The PDK used here is ASAP7 with modified .lib files: the timing, capacitance and power values were changed, while the .lef, .gds and wire RC files are unchanged. All results below are for the modified .lib, and differ from what the original PDK gives.

File: config.mk
export PLATFORM = asap7
export DESIGN_NAME = tl_sched
export DESIGN_NICKNAME = d
export VERILOG_FILES = /design/src/rtl/tl_sched_pkg.sv /design/src/rtl/tl_phase_timer.sv /design/src/rtl/tl_sched.sv
export SDC_FILE = /design/constraint.sdc
export NUM_CORES = 1
export LEC_CHECK = 0
export BUFFER_PORTS_ARGS = -buffer_cell BUFx2_ASAP7_75t_R
export CORE_UTILIZATION = 60
export CORNER = TC
export DETAILED_ROUTE_END_ITERATION = 8
export HOLD_SLACK_MARGIN = 8.0
export PLACE_DENSITY = 0.83
export SLEW_MARGIN = 40
export SYNTH_ARGS = -nofsm -noshare
export SYNTH_HDL_FRONTEND = slang
export SYNTH_HIERARCHICAL = 1
export SYNTH_MINIMUM_KEEP_SIZE = 0
export SYNTH_SLANG_ARGS = --single-unit
export TC_NLDM_LIB_FILES = /design/modified/asap7sc7p5t_AO_RVT_TT_nldm_211120.lib /design/modified/asap7sc7p5t_INVBUF_RVT_TT_nldm_220122.lib /design/modified/asap7sc7p5t_OA_RVT_TT_nldm_211120.lib /design/modified/asap7sc7p5t_SIMPLE_RVT_TT_nldm_211120.lib /design/modified/asap7sc7p5t_SEQ_RVT_TT_nldm_220123.lib
File: constraint.sdc
# times in ps, capacitances in fF
create_clock -name clk -period 1640 [get_ports clk]
set_clock_uncertainty 20 [all_clocks]
set_input_delay 82 -clock clk [delete_from_list [all_inputs] [get_ports clk]]
set_output_delay 82 -clock clk [all_outputs]
set_load 2 [all_outputs]
File: src/rtl/tl_sched_pkg.sv
// tl_sched_pkg: shared definitions for the two-approach intersection scheduler.
//   state_t     - phase encoding, also driven out on tl_sched.phase
//   lamps_t     - one bit per lamp (A r/y/g, B r/y/g, walk)
//   lamp_decode - Moore decode from phase to lamp set
package tl_sched_pkg;

  typedef enum logic [2:0] {
    IDLE    = 3'd0,
    A_GRN   = 3'd1,
    A_YEL   = 3'd2,
    A_CLR   = 3'd3,
    WALK_PH = 3'd4,
    B_GRN   = 3'd5,
    B_YEL   = 3'd6,
    B_CLR   = 3'd7
  } state_t;

  typedef struct packed {
    logic a_r;
    logic a_y;
    logic a_g;
    logic b_r;
    logic b_y;
    logic b_g;
    logic walk;
  } lamps_t;

  // Red on both approaches is the safe default; only the active approach
  // swaps red for its green/yellow, so a_g and b_g can never coincide.
  function automatic lamps_t lamp_decode(state_t s);
    lamps_t l;
    l     = '0;
    l.a_r = 1'b1;
    l.b_r = 1'b1;
    case (s)
      A_GRN:   begin l.a_r = 1'b0; l.a_g = 1'b1; end
      A_YEL:   begin l.a_r = 1'b0; l.a_y = 1'b1; end
      B_GRN:   begin l.b_r = 1'b0; l.b_g = 1'b1; end
      B_YEL:   begin l.b_r = 1'b0; l.b_y = 1'b1; end
      WALK_PH: l.walk = 1'b1;
      default: ;
    endcase
    return l;
  endfunction

endpackage

File: src/rtl/tl_phase_timer.sv
// tl_phase_timer: cycles-in-phase counter.
//   clk, reset - clock, synchronous active-high reset
//   clear      - restart the count at 0 (phase change)
//   enable     - count this cycle
//   count      - CW-bit count, saturates at all-ones
module tl_phase_timer #(
  parameter int CW = 5
) (
  input  logic          clk,
  input  logic          reset,
  input  logic          clear,
  input  logic          enable,
  output logic [CW-1:0] count
);

  always_ff @(posedge clk) begin
    if (reset)                      count <= '0;
    else if (clear)                 count <= '0;
    else if (enable && count != '1) count <= count + 1'b1;
  end

endmodule

File: src/rtl/tl_sched.sv
// tl_sched: coordinated main-road (A) / side-road (B) signal scheduler with
// a pedestrian walk phase.
//   clk, reset   - clock, synchronous active-high reset
//   start        - run enable; dropping it drains the sequence to IDLE
//   car_a        - A vehicle sensor (registered, reserved, no effect)
//   car_b        - B vehicle sensor, level
//   ped_req      - pedestrian button, latched into a pending flag
//   a_r/a_y/a_g  - A lamps        b_r/b_y/b_g - B lamps
//   walk         - pedestrian lamp
//   phase        - current state encoding
// All outputs are registered and aligned with the state register.
import tl_sched_pkg::*;

module tl_sched #(
  parameter int GREEN_MIN = 8,
  parameter int GREEN_MAX = 20,
  parameter int YELLOW    = 3,
  parameter int ALLRED    = 2,
  parameter int WALK      = 6,
  parameter int CW        = 5
) (
  input  logic       clk,
  input  logic       reset,
  input  logic       start,
  input  logic       car_a,
  input  logic       car_b,
  input  logic       ped_req,
  output logic       a_r,
  output logic       a_y,
  output logic       a_g,
  output logic       b_r,
  output logic       b_y,
  output logic       b_g,
  output logic       walk,
  output logic [2:0] phase
);

  // Exit thresholds are "last cycle of the phase" values of the timer.
  localparam logic [CW-1:0] GMIN_L = CW'(GREEN_MIN - 1);
  localparam logic [CW-1:0] GMAX_L = CW'(GREEN_MAX - 1);
  localparam logic [CW-1:0] YEL_L  = CW'(YELLOW - 1);
  localparam logic [CW-1:0] CLR_L  = CW'(ALLRED - 1);
  localparam logic [CW-1:0] WALK_L = CW'(WALK - 1);

  state_t          state_q, state_d;
  logic [CW-1:0]   timer;
  logic            ped_pend;
  lamps_t          lamps_q;
  logic            car_a_unused;  // held for a future A-actuated mode

  tl_phase_timer #(.CW(CW)) u_timer (
    .clk    (clk),
    .reset  (reset),
    .clear  (state_d != state_q),
    .enable (1'b1),
    .count  (timer)
  );

  always_comb begin
    state_d = state_q;
    case (state_q)
      IDLE:    if (start) state_d = A_GRN;
      // A is the default road: it has no maximum and only yields on demand.
      A_GRN:   if (!start) state_d = A_YEL;
               else if (timer >= GMIN_L && (car_b || ped_pend)) state_d = A_YEL;
      A_YEL:   if (timer == YEL_L) state_d = A_CLR;
      A_CLR:   if (timer == CLR_L)
                 state_d = !start ? IDLE : (ped_pend ? WALK_PH : B_GRN);
      WALK_PH: if (timer == WALK_L)
                 state_d = !start ? IDLE : (car_b ? B_GRN : A_GRN);
      B_GRN:   if (!start || timer == GMAX_L || (timer >= GMIN_L && !car_b))
                 state_d = B_YEL;
      B_YEL:   if (timer == YEL_L) state_d = B_CLR;
      B_CLR:   if (timer == CLR_L)
                 state_d = !start ? IDLE : (ped_pend ? WALK_PH : A_GRN);
      default: state_d = IDLE;
    endcase
  end

  always_ff @(posedge clk) begin
    if (reset) begin
      state_q      <= IDLE;
      ped_pend     <= 1'b0;
      lamps_q      <= lamp_decode(IDLE);
      car_a_unused <= 1'b0;
    end else begin
      state_q      <= state_d;
      // Decoding the next state keeps the lamp flops in step with state_q.
      lamps_q      <= lamp_decode(state_d);
      car_a_unused <= car_a;
      // Entering the walk phase serves the request, even one arriving now.
      if (state_d == WALK_PH && state_q != WALK_PH) ped_pend <= 1'b0;
      else if (ped_req)                             ped_pend <= 1'b1;
    end
  end

  assign a_r   = lamps_q.a_r;
  assign a_y   = lamps_q.a_y;
  assign a_g   = lamps_q.a_g;
  assign b_r   = lamps_q.b_r;
  assign b_y   = lamps_q.b_y;
  assign b_g   = lamps_q.b_g;
  assign walk  = lamps_q.walk;
  assign phase = state_q;

endmodule
File: asap7_excerpts/config.mk
# From asap7/config.mk (excerpt)
# The design's config.mk overrides what is set with ?=.
export DONT_USE_CELLS          = *x1p*_ASAP7* *xp*_ASAP7*
export DONT_USE_CELLS          += SDF* ICG*
export MIN_ROUTING_LAYER       ?= M2
export MIN_CLK_ROUTING_LAYER   ?= M4
export MAX_ROUTING_LAYER       ?= M7
File: asap7_excerpts/tech.lef
# From asap7/lef/asap7_tech_1x_201209.lef (excerpt)
LAYER M2
  TYPE ROUTING ;
  DIRECTION HORIZONTAL ;
  WIDTH 0.018 ;
  PITCH 0.045 0.036 ;
END M2
LAYER M3
  TYPE ROUTING ;
  DIRECTION VERTICAL ;
  PITCH 0.036 ;
  WIDTH 0.018 ;
END M3
LAYER M4
  TYPE ROUTING ;
  DIRECTION HORIZONTAL ;
  PITCH 0.048 ;
  WIDTH 0.024 ;
END M4
LAYER M5
  TYPE ROUTING ;
  DIRECTION VERTICAL ;
  PITCH 0.048 ;
  WIDTH 0.024 ;
END M5
LAYER M6
  TYPE ROUTING ;
  DIRECTION HORIZONTAL ;
  PITCH 0.064 ;
  WIDTH 0.032 ;
END M6
LAYER M7
  TYPE ROUTING ;
  DIRECTION VERTICAL ;
  PITCH 0.064 ;
  WIDTH 0.032 ;
  TYPE ROUTING ;
  DIRECTION VERTICAL ;
END M7
# From asap7/lef/asap7sc7p5t_28_R_1x_220121a.lef (excerpt)
SITE asap7sc7p5t
  CLASS CORE ;
  SIZE 0.054 BY 0.270 ;
END asap7sc7p5t
File: asap7_excerpts/setRC.tcl
# From asap7/setRC.tcl (excerpt)
# kohm/um and fF/um, for estimates until the routed wires are extracted.
set_layer_rc -layer M2 -resistance 4.62311E-02 -capacitance 1.84542E-01
set_layer_rc -layer M3 -resistance 3.63251E-02 -capacitance 1.53955E-01
set_layer_rc -layer M4 -resistance 2.03083E-02 -capacitance 1.89434E-01
set_layer_rc -layer M5 -resistance 1.93005E-02 -capacitance 1.71593E-01
set_layer_rc -layer M6 -resistance 1.18619E-02 -capacitance 1.76146E-01
set_layer_rc -layer M7 -resistance 1.25311E-02 -capacitance 1.47030E-01
set_wire_rc -signal -resistance 3.23151E-02 -capacitance 1.73323E-01
set_wire_rc -clock -resistance 5.13971E-02 -capacitance 1.44549E-01
File: asap7_excerpts/modified/cells.lib
/* modified .lib (not the original values) */
/* An excerpt, not the whole library; the values are the modified ones that the flow read. It holds,
   for a selection of cell families, the type with the most total area after synthesis of run 1.
   Some cells of the worst setup path after synthesis of run 1 are included. Delay tables are given
   for some arcs of that path, cut to the rows and columns near its slews and loads. Where several
   tables fit an arc's edges, the slowest sets its delay; tables that set no delay on this path are
   left out. The other tables are samples, cut to their first index points. All files have the units
   and conditions of the first. Other cells, attributes and tables are omitted. */
/* /design/modified/asap7sc7p5t_AO_RVT_TT_nldm_211120.lib (modified) */
library (asap7sc7p5t_AO_RVT_TT_nldm_211120) {
  delay_model : table_lookup;
  capacitive_load_unit (1,ff);
  leakage_power_unit : "1pW";
  time_unit : "1ps";
  voltage_unit : "1V";
  nom_voltage : 0.7;
  lu_table_template (delay_template_7x7_x1) {
    variable_1 : input_net_transition;
    variable_2 : total_output_net_capacitance;
  }
  cell (AO33x2_ASAP7_75t_R) {
    area : 0.1458;
    pin (Y) {
      direction : output;
      function : "(A1 * A2 * A3) + (B1 * B2 * B3)";
      timing () {
        related_pin : "B3";
        timing_sense : positive_unate;
        timing_type : combinational;
        when : "(A1 * A2 * !A3 * B1 * B2)";
        cell_fall (delay_template_7x7_x1) {
          index_1 ("10, 20");
          index_2 ("1.44, 2.88");
          values ( \
            "46.9941, 51.702", \
            "50.3313, 55.0503" \
          );
        }
      }
    }
    pin (A1) {
      direction : input;
      capacitance : 0.546883;
    }
    pin (A2) {
      direction : input;
      capacitance : 0.476152;
    }
    pin (A3) {
      direction : input;
      capacitance : 0.513003;
    }
    pin (B1) {
      direction : input;
      capacitance : 0.583245;
    }
    pin (B2) {
      direction : input;
      capacitance : 0.519356;
    }
    pin (B3) {
      direction : input;
      capacitance : 0.542828;
    }
  }
  cell (AOI211x1_ASAP7_75t_R) {
    area : 0.17496;
    leakage_power () {
      value : 90.7676;
    }
    pin (Y) {
      direction : output;
      function : "(!A1 * !B * !C) + (!A2 * !B * !C)";
    }
    pin (A1) {
      direction : input;
      capacitance : 0.911701;
    }
    pin (A2) {
      direction : input;
      capacitance : 1.00461;
    }
    pin (B) {
      direction : input;
      capacitance : 0.977546;
    }
    pin (C) {
      direction : input;
      capacitance : 1.07025;
    }
  }
}
/* /design/modified/asap7sc7p5t_INVBUF_RVT_TT_nldm_220122.lib (modified) */
library (asap7sc7p5t_INVBUF_RVT_TT_nldm_211120) {
  lu_table_template (delay_template_7x7_x1) {
    variable_1 : input_net_transition;
    variable_2 : total_output_net_capacitance;
  }
  power_lut_template (power_template_7x7_x1) {
    variable_1 : input_transition_time;
    variable_2 : total_output_net_capacitance;
  }
  cell (BUFx2_ASAP7_75t_R) {
    area : 0.0729;
    leakage_power () {
      value : 133.697;
    }
    pin (Y) {
      direction : output;
      function : "A";
      timing () {
        related_pin : "A";
        timing_sense : positive_unate;
        timing_type : combinational;
        cell_rise (delay_template_7x7_x1) {
          index_1 ("5, 10");
          index_2 ("1.44, 2.88");
          values ( \
            "16.1108, 19.265", \
            "17.8019, 20.8899" \
          );
        }
      }
    }
    pin (A) {
      direction : input;
      capacitance : 0.699905;
    }
  }
  cell (INVx1_ASAP7_75t_R) {
    area : 0.04374;
    leakage_power () {
      value : 81.8541;
    }
    pin (Y) {
      direction : output;
      function : "!A";
      timing () {
        related_pin : "A";
        timing_sense : negative_unate;
        timing_type : combinational;
        cell_fall (delay_template_7x7_x1) {
          index_1 ("40, 80, 160");
          index_2 ("5.76, 11.52");
          values ( \
            "48.3676, 74.0439", \
            "65.0566, 93.89", \
            "87.9451, 127.138" \
          );
        }
      }
      internal_power () {
        related_pin : "A";
        rise_power (power_template_7x7_x1) {
          index_1 ("5, 10, 20");
          index_2 ("0.72, 1.44");
          values ( \
            "0.122792, 0.126005", \
            "0.117399, 0.12043", \
            "0.115509, 0.117425" \
          );
        }
      }
    }
    pin (A) {
      direction : input;
      capacitance : 0.632327;
    }
  }
}
/* /design/modified/asap7sc7p5t_OA_RVT_TT_nldm_211120.lib (modified) */
library (asap7sc7p5t_OA_RVT_TT_nldm_211120) {
  lu_table_template (delay_template_7x7_x1) {
    variable_1 : input_net_transition;
    variable_2 : total_output_net_capacitance;
  }
  cell (OA211x2_ASAP7_75t_R) {
    area : 0.11664;
    leakage_power () {
      value : 147.355;
    }
    pin (Y) {
      direction : output;
      function : "(A1 * B * C) + (A2 * B * C)";
    }
    pin (A1) {
      direction : input;
      capacitance : 0.68821;
    }
    pin (A2) {
      direction : input;
      capacitance : 0.72884;
    }
    pin (B) {
      direction : input;
      capacitance : 0.555275;
    }
    pin (C) {
      direction : input;
      capacitance : 0.57028;
    }
  }
  cell (OAI21x1_ASAP7_75t_R) {
    area : 0.11664;
    pin (Y) {
      direction : output;
      function : "(!A1 * !A2) + (!B)";
      timing () {
        related_pin : "B";
        timing_sense : negative_unate;
        timing_type : combinational;
        when : "(!A1 * A2)";
        cell_rise (delay_template_7x7_x1) {
          index_1 ("10, 20, 40");
          index_2 ("0.72, 1.44");
          values ( \
            "8.81893, 10.7014", \
            "11.6701, 14.2407", \
            "15.5239, 19.1863" \
          );
        }
      }
    }
    pin (A1) {
      direction : input;
      capacitance : 1.56848;
    }
    pin (A2) {
      direction : input;
      capacitance : 1.34302;
    }
    pin (B) {
      direction : input;
      capacitance : 1.76347;
    }
  }
}
/* /design/modified/asap7sc7p5t_SIMPLE_RVT_TT_nldm_211120.lib (modified) */
library (asap7sc7p5t_SIMPLE_RVT_TT_nldm_211120) {
  lu_table_template (delay_template_7x7_x1) {
    variable_1 : input_net_transition;
    variable_2 : total_output_net_capacitance;
  }
  power_lut_template (power_template_7x7_x1) {
    variable_1 : input_transition_time;
    variable_2 : total_output_net_capacitance;
  }
  cell (AND2x2_ASAP7_75t_R) {
    area : 0.08748;
    leakage_power () {
      value : 190.228;
    }
    pin (Y) {
      direction : output;
      function : "(A * B)";
      timing () {
        related_pin : "A";
        timing_sense : positive_unate;
        timing_type : combinational;
        cell_rise (delay_template_7x7_x1) {
          index_1 ("5, 10");
          index_2 ("1.44, 2.88, 5.76");
          values ( \
            "18.4443, 21.8454, 27.7545", \
            "19.594, 22.9849, 28.9167" \
          );
        }
      }
    }
    pin (A) {
      direction : input;
      capacitance : 0.662157;
    }
    pin (B) {
      direction : input;
      capacitance : 0.721061;
    }
  }
  cell (NAND2x1_ASAP7_75t_R) {
    area : 0.08748;
    leakage_power () {
      value : 145.064;
    }
    pin (Y) {
      direction : output;
      function : "(!A) + (!B)";
      timing () {
        related_pin : "A";
        timing_sense : negative_unate;
        timing_type : combinational;
        cell_rise (delay_template_7x7_x1) {
          index_1 ("5, 10");
          index_2 ("0.72, 1.44, 2.88");
          values ( \
            "16.7071, 21.4795, 30.7877", \
            "19.4689, 24.3979, 33.6751" \
          );
        }
      }
    }
    pin (A) {
      direction : input;
      capacitance : 0.960478;
    }
    pin (B) {
      direction : input;
      capacitance : 0.960621;
    }
  }
  cell (NOR2x1_ASAP7_75t_R) {
    area : 0.08748;
    leakage_power () {
      value : 103.399;
    }
    pin (Y) {
      direction : output;
      function : "(!A * !B)";
      timing () {
        related_pin : "A";
        timing_sense : negative_unate;
        timing_type : combinational;
        cell_rise (delay_template_7x7_x1) {
          index_1 ("5, 10, 20");
          index_2 ("0.72, 1.44, 2.88");
          values ( \
            "9.8759, 12.8614, 18.7428", \
            "11.4759, 14.4849, 20.3969", \
            "14.0162, 17.3645, 23.3082" \
          );
        }
      }
      internal_power () {
        related_pin : "B";
        rise_power (power_template_7x7_x1) {
          index_1 ("5, 10, 20");
          index_2 ("0.72, 1.44, 2.88");
          values ( \
            "0.369491, 0.376733, 0.381936", \
            "0.357777, 0.368919, 0.37201", \
            "0.349734, 0.355671, 0.362268" \
          );
        }
      }
    }
    pin (A) {
      direction : input;
      capacitance : 1.35184;
    }
    pin (B) {
      direction : input;
      capacitance : 1.37319;
    }
  }
  cell (OR2x6_ASAP7_75t_R) {
    area : 0.17496;
    pin (Y) {
      direction : output;
      function : "(A) + (B)";
      timing () {
        related_pin : "B";
        timing_sense : positive_unate;
        timing_type : combinational;
        cell_fall (delay_template_7x7_x1) {
          index_1 ("20, 40, 80, 160");
          index_2 ("2.88, 5.76");
          values ( \
            "47.5755, 52.1237", \
            "55.4568, 60.0246", \
            "67.4539, 72.2787", \
            "84.4952, 89.6598" \
          );
        }
      }
    }
    pin (A) {
      direction : input;
      capacitance : 1.18961;
    }
    pin (B) {
      direction : input;
      capacitance : 1.17342;
    }
  }
  cell (OR4x1_ASAP7_75t_R) {
    area : 0.10206;
    leakage_power () {
      value : 149.229;
    }
    pin (Y) {
      direction : output;
      function : "(A) + (B) + (C) + (D)";
    }
    pin (A) {
      direction : input;
      capacitance : 0.697525;
    }
    pin (B) {
      direction : input;
      capacitance : 0.64567;
    }
    pin (C) {
      direction : input;
      capacitance : 0.640899;
    }
    pin (D) {
      direction : input;
      capacitance : 0.663661;
    }
  }
  cell (TIEHIx1_ASAP7_75t_R) {
    area : 0.04374;
    leakage_power () {
      value : 0.990821;
    }
    pin (H) {
      direction : output;
      function : "1";
    }
  }
  cell (XNOR2x2_ASAP7_75t_R) {
    area : 0.16038;
    leakage_power () {
      value : 238.902;
    }
    pin (Y) {
      direction : output;
      function : "(A * B) + (!A * !B)";
      timing () {
        related_pin : "A";
        timing_sense : positive_unate;
        timing_type : combinational;
        when : "B";
        cell_rise (delay_template_7x7_x1) {
          index_1 ("5, 10, 20");
          index_2 ("1.44, 2.88");
          values ( \
            "23.2379, 27.1596", \
            "24.4631, 28.3843", \
            "26.8487, 30.757" \
          );
        }
      }
    }
    pin (A) {
      direction : input;
      capacitance : 1.02129;
    }
    pin (B) {
      direction : input;
      capacitance : 0.987365;
    }
  }
}
/* /design/modified/asap7sc7p5t_SEQ_RVT_TT_nldm_220123.lib (modified) */
library (asap7sc7p5t_SEQ_RVT_TT_nldm_220123) {
  lu_table_template (delay_template_7x7) {
    variable_1 : input_net_transition;
    variable_2 : total_output_net_capacitance;
  }
  power_lut_template (passive_power_template_7x1) {
    variable_1 : input_transition_time;
  }
  cell (DFFHQNx1_ASAP7_75t_R) {
    area : 0.2916;
    leakage_power () {
      value : 245.819;
    }
    pin (QN) {
      direction : output;
      function : "IQN";
      timing () {
        related_pin : "CLK";
        timing_sense : non_unate;
        timing_type : rising_edge;
        cell_rise (delay_template_7x7) {
          index_1 ("5, 10, 20");
          index_2 ("2.88, 5.76");
          values ( \
            "65.0674, 79.5727", \
            "66.9563, 81.4596", \
            "70.5084, 85.0129" \
          );
        }
      }
    }
    pin (CLK) {
      direction : input;
      capacitance : 0.560188;
      internal_power () {
        when : "(!D * !QN)";
        fall_power (passive_power_template_7x1) {
          index_1 ("5, 10");
          values ( \
            "1.02717, 1.02102" \
          );
        }
      }
    }
    pin (D) {
      direction : input;
      capacitance : 0.65941;
    }
    ff (IQN,IQNN) {
      clocked_on : "CLK";
      next_state : "!D";
    }
  }
}
The following results are with the modified .lib, not the original.
Use of the excerpt's cells after synthesis of run 1
{ "synth_cell_usage": {"columns": ["cell_type", "count", "total_area_um2"], "rows": [
  ["DFFHQNx1", 16, 4.666],
  ["INVx1", 20, 0.875],
  ["NOR2x1", 9, 0.787],
  ["OR4x1", 7, 0.714],
  ["AND2x2", 8, 0.700],
  ["AOI211x1", 4, 0.700],
  ["OR2x6", 3, 0.525],
  ["NAND2x1", 4, 0.350],
  ["OA211x2", 3, 0.350],
  ["XNOR2x2", 1, 0.160],
  ["AO33x2", 1, 0.146],
  ["OAI21x1", 1, 0.117],
  ["BUFx2", 1, 0.073],
  ["TIEHIx1", 1, 0.044],
  ["types not in the excerpt (17)", 39, 4.024],
  ["total", 118, 14.230]
]} }

Worst setup path after synthesis of run 1, arc by arc
Ideal clock, no wire load.
{ "synth_launch": {"kind": "register to register", "launch_clock_arrival_ps": 0.0} }
{ "synth_path_arcs": {"columns": ["cell_type", "pins", "edge_in_out", "input_transition_ps", "fanout", "load_cap_fF", "cell_delay_ps", "out_arrival_ps"], "rows": [
  ["DFFHQNx1", "CLK->QN", "rise->rise", 0.0, 4, 3.54, 66.5, 66.5],
  ["INVx1", "A->Y", "rise->fall", 46.4, 7, 7.59, 59.4, 125.8],
  ["OR2x6", "B->Y", "fall->fall", 79.4, 4, 3.36, 68.1, 193.9],
  ["OR2x2", "A->Y", "fall->fall", 22.0, 1, 0.53, 40.9, 234.8],
  ["AO33x2", "B3->Y", "fall->fall", 13.2, 2, 1.61, 48.6, 283.4],
  ["AO21x1", "B->Y", "fall->fall", 17.9, 2, 1.38, 29.8, 313.3],
  ["OR3x1", "A->Y", "fall->fall", 15.7, 1, 0.63, 44.8, 358.1],
  ["AO21x1", "B->Y", "fall->fall", 18.2, 3, 3.19, 37.2, 395.2],
  ["OR2x6", "B->Y", "fall->fall", 29.4, 3, 2.71, 51.0, 446.3],
  ["OR4x1", "D->Y", "fall->fall", 18.1, 1, 1.76, 71.6, 517.9],
  ["OAI21x1", "B->Y", "fall->rise", 34.9, 1, 0.66, 14.3, 532.1]
]} }
{ "synth_path_end": {"arrival_time_ps": 532.1, "t_required_ps": 1596.5, "slack_ps": 1064.4} }

The following results are with the modified .lib, not the original.
==> summary.txt, run 1 <==
Yosys
  • Syn_area_per_cell: approximately 0.12 um^2
  • Asr flop ratio synth: 0
  • Compound-Gate Fraction of Synth Area: 0.199
  • Synth cell types: 31
  • Register area share after synthesis: 0.328
  • Top_reg_cell synth: DFFHQNx1
  • Simple-gate share of the synthesized area: 0.369
  • Cells after synthesis: around 120
  • Synthesis Warnings: 33
  • Leading area contributor after synthesis: DFFHQNx1
  • Area share of the largest cell type after synthesis: 0.328
  • Post-Syn Area: 14.2 um^2
  • XOR/XNOR Fraction of Synth Area: 0.0113
  • Adder-cell share of the synthesized area: 0
  • Largest cells by area after synthesis: DFFHQNx1, INVx1, NOR2x1, OR4x1, AND2x2
  • Largest family of logic cells by synthesized area: simple AND/OR/NAND/NOR gates
  • Yosys reg bits: 16

Floorplan
  • Starting Density: 0.645
  • Chip height: 6.87 um
  • I/O pin cnt: 16
  • Die area: between 40 and 50 um^2
  • Die width: ~6.9 um
  • Core area: around 22 um^2
  • # rows: 17

STA
  • Fin crit period: 599 ps
  • FMAX: approximately 1700 MHz
  • Worst Max-Slew Pin Slew: roughly 130 ps
  • Sum Neg Setup Slack: 0 ps
  • Crit share post-route: 0.365
  • Final-report hold violation count: 0
  • Slew headroom: 0.591
  • Unrepaired setup endpoints after global routing: no
  • Final Slew Violations: 0
  • PnR worst setup slack: roughly 1000 ps
  • Final setup viols: 0

Job
  • Number of max-cap violations: 0

Route
  • Post-DR vias/cell: 6.11
  • Vias: approximately 1100
  • Post-route antenna net violation count: 0
  • Routed WL: ~240 um
  • Initial DRC count: 32
  • DRC Markers: 0
  • Post-DR wirelength/cell: between 1 and 1.5 um
  • DRT Pass-1 Iters: 3

Final layout
  • Share of layout cells above drive strength 1: 0.317
  • Number of flip-flops in the largest register: 5
  • Area of the multi-input gates: approximately 8.2 um^2
  • Register area: around 4.7 um^2
  • Layout area overhead: 17.6%
  • Fillcell total: around 130
  • Final nets: 146
  • Util after Layout: 0.759
  • Ant. Diodes: 0
  • Largest register by flop count: u_timer/count

Setup path
  • CP Max Fanout: 7
  • CP Class: flip-flop to flip-flop
  • Critical Path Start Type: flip-flop
  • Critical Path Sink Type: flip-flop
  • Worst EP arrival: about 600 ps
  • Worst Path Required: between 1500 and 2000 ps

Run status
  • Run status: finished, final reports clean

CTS
  • CTS Hold Bufs: 0
  • Htree depth: 1
  • CTS tree: done
  • Maximum buffer depth of the clock tree: 2
  • CTS Sinks: 16
  • Post-CTS setup buffers: 0
  • Post-CTS Resized: 0
  • Worst skew pair latency: roughly 44 ps
  • CTS buffer count: 3
  • Worst-path clk slew: 30 ps
  • Root Buffer: BUFx2

Place
  • Dpl ws: roughly 1000 ps
  • Port Buffer Count: 14
  • DP HPWL: about 190 um
  • Placer Congestion: 0.518

Hold path
  • Hold crit path type: primary input to flip-flop

Pwr
  • Power per cell area: approximately 2300 mW/mm^2
  • Lkg Pwr: ~0.018 uW
  • Max VDD drop: 0.00113 V

Global routing
  • Largest net degree at the start of global routing: 11
  • Vias in the first global route: roughly 1000
  • Grt ovf: 0
  • GR Util All Layers: 0.0661
  • Global-route wire length before repair: 410 um
-- placed cells by master, fill, tap and decap left out, types with 2 or more instances in the layout --
cell / Yosys / final
INVx1: 20 / 20
BUFx2: 1 / 17
DFFHQNx1: 16 / 16
NOR2x1: 9 / 9
AND2x2: 8 / 8
OR4x1: 7 / 7
AND3x1: 6 / 6
AO21x1: 6 / 6
TIEHIx1: 1 / 5
NAND2x1: 4 / 4
AOI211x1: 4 / 4
INVx2: 3 / 3
OR2x6: 3 / 3
AND5x1: 3 / 3
OR3x1: 3 / 3
OR2x2: 3 / 3
AND4x1: 3 / 3
OA211x2: 3 / 3
AO221x1: 2 / 2
NOR3x1: 2 / 2
-- final cells by class --
type / count / share of cell area
Clock buffer: 4 / 0.0235
Inverter: 25 / 0.0723
Multi-Input combinational cell: 75 / 0.492
Sequential cell: 16 / 0.279
Tap cell: 34 / 0.0592
Tie cell: 5 / 0.0131
Timing Repair Buffer: 14 / 0.0610
-- logic make-up after synthesis --
kind of cell / after synthesis
other cells: 1
buf+inv: 26
simple gates: 52
flops: 16
xor+xnor: 1
compound gates: 22
-- path summary, 6_finish.rpt --
kind                    start          endpoint  slack (ps)  cells after the start
max          u_timer/count[3]  u_timer/count[1]        1041                     10
max reg2reg  u_timer/count[3]  u_timer/count[1]        1041                     10
min reg2reg  u_timer/count[3]  u_timer/count[3]          59                      1
min                     reset          phase[1]          38                      2
-- synth_stat cells, drive strengths merged, types with 2 or more instances --
master,n
OA211,3
AND4,3
OR4,7
AO221,2
OR2,6
AOI211,4
NOR2,9
AND3,6
AO21,6
AND5,3
AND2,8
NAND2,5
INV,25
DFFHQN,16
OR3,3
NOR3,2
-- metal layers --
layer / wire, um / GRT usage / vias to the layer above
M5: 7 / 0.0210 / 0
M3: 119 / 0.136 / 59
M7: 0 / 0 / -
M1: - / - / 443
M2: 93 / 0.138 / 545
M6: 0 / 0 / 0
M4: 15 / 0.0257 / 10
-- worst max-delay path, cell delays in order (launching register included) --
cell and delay [ps]:
DFFHQNx1 79, INVx1 65, OR2x6 71, OR2x2 42, AO33x2 50, AO21x1 32
OR3x1 47, AO21x1 39, OR2x6 53, OR4x1 73, OAI21x1 15
-- power by group --
group | switching, uW | internal (uW)
sequential | 0.558 | 21.6
combinational | 2.93 | 2.75
clock | 4.22 | 6.32
-- through the flow --
step	std cells	hold slack, ps	cell area [um^2]	total power [uW]
after detailed placement	169	58.1	16.3	28.8
after floorplan	122	54.3	14.4	27.6
after global routing	173	37.8	16.7	39.0
after global placement	169	57.7	16.3	28.7
after CTS	173	38.3	16.7	38.4
final	173	38.1	16.7	38.4
Note: power is estimated with default switching activity, not from simulation.
==> run 2: changes to the inputs <==
--- a/config.mk
+++ b/config.mk
@@ -5,12 +5,13 @@
 export SDC_FILE = /design/constraint.sdc
 export NUM_CORES = 1
 export LEC_CHECK = 0
+export ABC_AREA = 1
 export BUFFER_PORTS_ARGS = -buffer_cell BUFx2_ASAP7_75t_R
-export CORE_UTILIZATION = 60
+export CORE_UTILIZATION = 51
 export CORNER = TC
 export DETAILED_ROUTE_END_ITERATION = 8
 export HOLD_SLACK_MARGIN = 8.0
-export PLACE_DENSITY = 0.83
+export PLACE_DENSITY = 0.75
 export SLEW_MARGIN = 40
 export SYNTH_ARGS = -nofsm -noshare
 export SYNTH_HDL_FRONTEND = slang
==> constraint.sdc (replaced) <==
# times in ps, capacitances in fF
create_clock -name clk -period 540 [get_ports clk]
set_clock_uncertainty 20 [all_clocks]
set_input_delay 27 -clock clk [delete_from_list [all_inputs] [get_ports clk]]
set_output_delay 27 -clock clk [all_outputs]
set_load 2 [all_outputs]
The following results are with the modified .lib, not the original.
==> run 2 against run 1 <==
Non-clock buffer count rose by 6. Critical path depth up 3. Synthesized area is 11% higher. First-iteration DRC count down 41%. Utilization decreased by 12 points. Largest power group unchanged. Critical endpoint is now u_timer/count[3]. Combinational power rose to 3.9 times the previous value. Via count up 1.6%. Global-route usage down 0.84 points. Critical path type unchanged. Fmax is 23% higher. Cell area up 13%. Sequential share of layout area fell by 3.1 points.
==> summary.txt, run 2 <==
Setup path
  • CP Class: flip-flop to flip-flop (unchanged)
  • Critical Path Start Type: flip-flop (unchanged)
  • CP Max Fanout: 6 (was 7)
  • Worst setup path startpoint: u_timer/count[1] (was u_timer/count[3])
  • Worst Path Required: 553 ps (was 1653 ps)
  • Reg2reg start: u_timer/count[1] (was u_timer/count[3])
  • Critical Path Sink Type: flip-flop (unchanged)
  • Setup crit end: u_timer/count[3] (was u_timer/count[1])
  • Worst EP arrival: 499 ps (was 612 ps)
  • Register-to-Register Path Depth: 13 (was 10)
  • Reg2reg end: u_timer/count[3] (was u_timer/count[1])
  • FF-to-FF setup slack: 53 ps (was 1041 ps)

Floorplan
  • I/O pin cnt: 16 (unchanged)
  • Die area: 57.2 um^2 (was 47.2 um^2)
  • # rows: 20 (was 17)
  • Starting Density: 0.530 (was 0.645)
  • Die width: 7.56 um (was 6.87 um)
  • Core area: 29.7 um^2 (was 22.1 um^2)
  • Chip height: 7.56 um (was 6.87 um)

Final layout
  • Layout area overhead: 19.5% (was 17.6%)
  • Ant. Diodes: 0 (unchanged)
  • Fillcell total: 167 (was 131)
  • Post-route insts no fill: 199 (was 173)
  • Commonest non-fill, non-tap cell in the layout: BUFx2 (was INVx1)
  • Final nets: 166 (was 146)
  • Number of flip-flops in the largest register: 5 (unchanged)
  • Largest register by flop count: u_timer/count (unchanged)
  • Share of layout cells above drive strength 1: 0.403 (was 0.317)
  • Most frequent cells in the layout: BUFx2, INVx1, DFFHQNx1 (was INVx1, BUFx2, DFFHQNx1)

STA
  • PnR worst setup slack: 53.4 ps (was 1041 ps)
  • Final setup viols: 0 (unchanged)
  • Worst Max-Slew Pin Slew: 115 ps (was 131 ps)
  • Fin crit period: 487 ps (was 599 ps)
  • Final Slew Violations: 0 (unchanged)
  • Slew headroom: 0.642 (was 0.591)
  • Unrepaired setup endpoints after global routing: no (unchanged)
  • Crit share post-route: 0.901 (was 0.365)
  • Final-report hold violation count: 0 (unchanged)
  • Sum Neg Setup Slack: 0 ps (unchanged)
  • FMAX: 2050 MHz (was 1670 MHz)

CTS
  • CTS Hold Bufs: 5 (was 0)
  • Post-CTS Resized: 0 (unchanged)
  • CTS buffer count: 3 (unchanged)
  • Worst-path clk slew: 31 ps (was 30 ps)
  • Root Buffer: BUFx2 (unchanged)
  • Worst skew pair latency: 44 ps (about the same)
  • Maximum buffer depth of the clock tree: 2 (unchanged)
  • CTS Sinks: 16 (unchanged)
  • Post-CTS setup buffers: 0 (unchanged)
  • CTS tree: done (unchanged)
  • Htree depth: 1 (unchanged)

Global routing
  • Grt ovf: 0 (unchanged)
  • Largest net degree at the start of global routing: 10 (was 11)
  • GR Util All Layers: 0.0577 (was 0.0661)
  • Vias in the first global route: 1062 (was 1001)
  • Global-route wire length before repair: 439 um (was 410 um)

Hold path
  • Hold crit path type: primary input to flip-flop (unchanged)

Yosys
  • Leading area contributor after synthesis: DFFHQNx1 (unchanged)
  • Syn_area_per_cell: 0.118 um^2 (was 0.121 um^2)
  • Top_reg_cell synth: DFFHQNx1 (unchanged)
  • Register area share after synthesis: 0.296 (was 0.328)
  • Post-synth top cells: INVx1, DFFHQNx1, AOI21x1 (was INVx1, DFFHQNx1, NOR2x1)
  • Post-Syn Area: 15.8 um^2 (was 14.2 um^2)
  • Cells after synthesis: 134 (was 118)
  • Largest cells by area after synthesis: DFFHQNx1, AOI21x1, OAI21x1, NOR2x1, NOR2x2 (was DFFHQNx1, INVx1, NOR2x1, OR4x1, AND2x2)
  • Area share of the largest cell type after synthesis: 0.296 (was 0.328)
  • Synth cell types: 23 (was 31)
  • Asr flop ratio synth: 0 (unchanged)
  • Count leader, synth: INVx1 (unchanged)
  • Yosys reg bits: 16 (unchanged)
  • Synthesis Warnings: 33 (unchanged)

Route
  • Initial DRC count: 19 (was 32)
  • DRT Pass-1 Iters: 2 (was 3)
  • Post-DR wirelength/cell: 1.21 um (was 1.36 um)
  • Routed WL: 241 um (was 236 um)
  • Post-route antenna net violation count: 0 (unchanged)
  • Vias: 1074 (was 1057)
  • Post-DR vias/cell: 5.40 (was 6.11)
  • DRC Markers: 0 (unchanged)

Pwr
  • Pint: 94.7 uW (was 30.7 uW)
  • Comb pwr share: 0.182 (was 0.148)
  • Lkg Pwr: 0.0206 uW (was 0.0184 uW)
  • Max VDD drop: 0.00492 V (was 0.00113 V)
  • Sequential group share of total power: 0.554 (was 0.577)
  • Net Sw Power: 26.6 uW (was 7.71 uW)
  • Sw Share: 0.219 (was 0.201)
  • Clock power frac: 0.264 (was 0.275)
  • Overall Power: 121 uW (was 38.4 uW)
  • Power per cell area: 6430 mW/mm^2 (was 2290 mW/mm^2)

Run status
  • Run status: finished, final reports clean (unchanged)

Place
  • Port Buffer Count: 14 (unchanged)
  • Dpl ws: 49.9 ps (was 1043 ps)
  • # placed instances: 190 (was 169)
  • DP HPWL: 208 um (was 195 um)
  • Placer Congestion: 0.501 (was 0.518)

Job
  • Number of max-cap violations: 0 (unchanged)
run 2: cell types whose count changed in the layout (fill, tap and decap cells not counted), sizes merged, moves of 3 or more:
| cell | change |
|---|---|
| AND5 | -3 |
| INV | +5 |
| AND3 | +9 |
| OR4 | -7 |
| NOR2 | +11 |
| OR2 | -6 |
| AOI21 | +14 |
| OAI21 | +9 |
| NAND2 | +3 |
| BUF | +6 |
| OA211 | -3 |
| TIEHI | -3 |
| AOI211 | -4 |
run 2: power groups by stage:
| stage | Clock, uW | Combinational (uW) | Sequential, uW |
|---|---|---|---|
| 2_1_floorplan | 0 | 16.7 | 70.1 |
| 3_3_place_gp | 0 | 21.0 | 69.9 |
| 3_5_place_dp | 0 | 21.2 | 70.0 |
| 4_1_cts | 32.3 | 22.2 | 67.2 |
| 5_1_grt | 33.2 | 23.1 | 67.3 |
| 6_report | 32.0 | 22.1 | 67.2 |
run 2: kinds of logic (layout without fill, tap and decap cells):
| group | after synthesis | in the layout | share of synthesized area |
|---|---|---|---|
| other | 1 | 2 | 0.00277 |
| AOI/OAI and AO/OA | 30 | 30 | 0.213 |
| DFF | 16 | 16 | 0.296 |
| xor gates and xnor gates | 2 | 2 | 0.0203 |
| buffers and inverters | 30 | 54 | 0.0989 |
| and+or+nand+nor | 55 | 55 | 0.369 |
run 2: layout make-up:
class                           instances  area (um^2)  share of cell area
Inverter                               30         1.56              0.0828
Tap cell                               40         1.17              0.0619
Tie cell                                2       0.0875             0.00464
Clock buffer                            4        0.394              0.0209
Timing Repair Buffer                   20         1.47              0.0781
Sequential cell                        16         4.67               0.247
Multi-Input combinational cell         87         9.51               0.504
run 2: metal layers:
| layer | routed length [um] | track usage |
|---|---|---|
| M7 | 0 | 0 |
| M6 | 0 | 0 |
| M5 | 6 | 0.0153 |
| M4 | 16 | 0.0178 |
| M3 | 118 | 0.114 |
| M2 | 100 | 0.134 |
run 2: how the worst min path moves through the flow:
stage | cells after the start | end | from
2_1_floorplan | 1 | phase[1] | reset
3_3_place_gp | 2 | phase[1] | reset
3_5_place_dp | 2 | phase[1] | reset
4_1_cts | 4 | u_timer/count[4] | reset
5_1_grt | 4 | u_timer/count[4] | reset
6_report | 4 | u_timer/count[4] | reset
run 2: critical path, stage by stage, from the launching register on:
cell and delay [ps]:
DFFHQNx1 81, INVx1 67, NOR2x1 37, AND2x2 32, AOI21x1 18, NOR2x1 18, NOR2x1 17, AOI21x1 20
NOR2x1 36, OAI21x1 21, NOR2x1 18, INVx1 36, AO21x1 38, NOR2x1 14
run 2: per-stage QoR:
step	cell area, um^2	hold slack, ps	utilization
2_1_floorplan	15.8	6.55	-
3_3_place_gp	18.1	30.6	0.608
3_5_place_dp	18.1	30.3	0.608
4_1_cts	18.9	9.27	0.634
5_1_grt	18.9	11.5	0.634
6_report	18.9	9.08	0.634
==> run 3: changes to the inputs <==
--- a/config.mk
+++ b/config.mk
@@ -7,11 +7,11 @@
 export LEC_CHECK = 0
 export ABC_AREA = 1
 export BUFFER_PORTS_ARGS = -buffer_cell BUFx2_ASAP7_75t_R
-export CORE_UTILIZATION = 51
+export CORE_UTILIZATION = 61
 export CORNER = TC
 export DETAILED_ROUTE_END_ITERATION = 8
 export HOLD_SLACK_MARGIN = 8.0
-export PLACE_DENSITY = 0.75
+export PLACE_DENSITY = 0.84
 export SLEW_MARGIN = 40
 export SYNTH_ARGS = -nofsm -noshare
 export SYNTH_HDL_FRONTEND = slang
==> constraint.sdc (replaced) <==
# times in ps, capacitances in fF
create_clock -name clk -period 570 [get_ports clk]
set_clock_uncertainty 20 [all_clocks]
set_input_delay 28.5 -clock clk [delete_from_list [all_inputs] [get_ports clk]]
set_output_delay 28.5 -clock clk [all_outputs]
set_load 2 [all_outputs]
The following results are with the modified .lib, not the original.
==> run 3 against run 2 <==
Utilization increased by 13 points. Critical path type unchanged. Wire length increased by 1.2%. Largest cell class unchanged. Cell count decreased by 2.5%.
==> summary.txt, run 3 (same netlist as run 2, synthesis figures left out) <==
Run status
  • Run status: finished, final reports clean (unchanged)

Place
  • # placed instances: 185 (was 190)
  • Placer Congestion: 0.505 (was 0.501)
  • Port Buffer Count: 14 (unchanged)
  • Post-placement cell area: 17.9 um^2 (was 18.1 um^2)
  • DP HPWL: 206 um (was 208 um)

Setup path
  • Worst EP arrival: 502 ps (was 499 ps)
  • CP Max Fanout: 6 (unchanged)
  • Cell mode on critical path: NOR2x1 (unchanged)
  • CP Cell Sequence: INVx1 -> NOR2x1 -> AND2x2 -> AOI21x1 -> NOR2x1 -> NOR2x1 -> AOI21x1 -> NOR2x1 -> OAI21x1 -> NOR2x1 -> INVx1 -> AO21x1 -> NOR2x1 (unchanged)
  • Worst stage delay on the critical path: 81 ps (about the same)
  • Critical Path Start Type: flip-flop (unchanged)
  • Slowest stage cell, crit path: DFFHQNx1 (unchanged)
  • CP bufs+invs: 2 (unchanged)
  • Crit path max-delay family: simple AND/OR/NAND/NOR gates (unchanged)
  • Critical Path Sink Type: flip-flop (unchanged)
  • Worst Path Required: 583 ps (was 553 ps)
  • CP Class: flip-flop to flip-flop (unchanged)

STA
  • Worst Max-Slew Pin Slew: 112 ps (was 115 ps)
  • Final-report hold violation count: 0 (unchanged)
  • Final setup viols: 0 (unchanged)
  • FMAX: 2040 MHz (was 2050 MHz)
  • Fin crit period: 489 ps (was 487 ps)
  • Final Slew Violations: 0 (unchanged)
  • Worst hold slack: 11.4 ps (was 9.08 ps)
  • Crit share post-route: 0.858 (was 0.901)
  • Unrepaired setup endpoints after global routing: no (unchanged)
  • Sum Neg Setup Slack: 0 ps (unchanged)
  • Slew headroom: 0.650 (was 0.642)

Route
  • Post-DR wirelength/cell: 1.26 um (was 1.21 um)
  • Vias: 1079 (was 1074)
  • Routed WL: 244 um (was 241 um)
  • DRT Pass-1 Iters: 2 (unchanged)
  • Post-route antenna net violation count: 0 (unchanged)
  • Post-DR vias/cell: 5.56 (was 5.40)
  • DRC Markers: 0 (unchanged)
  • Initial DRC count: 17 (was 19)

CTS
  • Worst skew pair latency: 45 ps (was 44 ps)
  • Htree depth: 1 (unchanged)
  • CTS buffer count: 3 (unchanged)
  • CTS tree: done (unchanged)
  • Post-CTS Resized: 0 (unchanged)
  • CTS Hold Bufs: 5 (unchanged)
  • Maximum buffer depth of the clock tree: 2 (unchanged)
  • CTS Sinks: 16 (unchanged)
  • Post-CTS setup buffers: 0 (unchanged)
  • Worst-path clk slew: 29 ps (was 31 ps)
  • Root Buffer: BUFx2 (unchanged)

Floorplan
  • Die area: 50.2 um^2 (was 57.2 um^2)
  • Die width: 7.09 um (was 7.56 um)
  • Starting Density: 0.646 (was 0.530)
  • Core area: 24.4 um^2 (was 29.7 um^2)
  • # rows: 18 (was 20)
  • Chip height: 7.09 um (was 7.56 um)
  • I/O pin cnt: 16 (unchanged)

Final layout
  • Share of layout cells above drive strength 1: 0.399 (was 0.403)
  • Most frequent cells in the layout: BUFx2, INVx1, DFFHQNx1 (unchanged)
  • Commonest non-fill, non-tap cell in the layout: BUFx2 (unchanged)
  • Util after Layout: 0.764 (was 0.634)
  • Layout area overhead: 18.2% (was 19.5%)
  • Number of flip-flops in the largest register: 5 (unchanged)
  • Final nets: 165 (was 166)
  • Ant. Diodes: 0 (unchanged)
  • Post-route insts no fill: 194 (was 199)
  • Largest register by flop count: u_timer/count (unchanged)
  • Fillcell total: 127 (was 167)
  • Final Cell Area: 18.6 um^2 (was 18.9 um^2)

Pwr
  • Power per cell area: 6150 mW/mm^2 (was 6430 mW/mm^2)
  • Lkg Pwr: 0.0205 uW (was 0.0206 uW)
  • Max VDD drop: 0.00275 V (was 0.00492 V)

Global routing
  • Vias in the first global route: 1095 (was 1062)
  • Grt ovf: 0 (unchanged)
  • GR Util All Layers: 0.0687 (was 0.0577)
  • Largest net degree at the start of global routing: 10 (unchanged)
  • Global-route wire length before repair: 441 um (was 439 um)

Hold path
  • Hold crit path type: primary input to flip-flop (unchanged)

Job
  • Number of max-cap violations: 0 (unchanged)
==> run 3: changes by cell type in the layout (fill, tap and decap cells not counted), sizes merged <==
cell and change:
BUF -1
==> run 3: layout make-up <==
class / count / area, um^2 / share of cell area
Multi-Input combinational cell: 87 / 9.51 / 0.510
Tie cell: 2 / 0.0875 / 0.00469
Clock buffer: 4 / 0.394 / 0.0211
Inverter: 30 / 1.56 / 0.0837
Tap cell: 36 / 1.05 / 0.0563
Sequential cell: 16 / 4.67 / 0.250
Timing Repair Buffer: 19 / 1.39 / 0.0743
==> run 3: report_power, final <==
part           leakage [uW]  switching, uW  internal [uW]
Combinational        0.0162           11.1           8.99
Clock              0.000435           12.3           18.2
Sequential          0.00378           1.85           62.1
Total                0.0205           25.3           89.3
==> run 3: path summary, 6_finish.rpt <==
path	start	end	slack [ps]	cells after the start
worst max register to register	u_timer/count[1]	u_timer/count[3]	81	13
worst min register to register	u_timer/count[4]	u_timer/count[3]	63	2
worst max-delay path	u_timer/count[1]	u_timer/count[3]	81	13
worst min-delay path	reset	u_timer/count[4]	11	4
==> run 3: per-stage QoR <==
stage	power, uW	worst slack, ps
floorplan	82.3	108
global placement	85.7	83.9
detailed placement	85.9	76.2
CTS	115	78.7
global route	117	54.9
finish	115	81.0
==> run 3: worst min-delay path: stages <==
cell and delay, ps:
BUFx2 13, BUFx2 19, NOR2x1 14, OA21x2 20
==> run 3: per-layer routing <==
layer	vias to the layer above	routed length [um]	GRT usage
M7	-	0	0
M5	0	9	0.0333
M6	0	0	0
M1	465	-	-
M2	562	100	0.145
M4	15	13	0.0192
M3	37	120	0.137
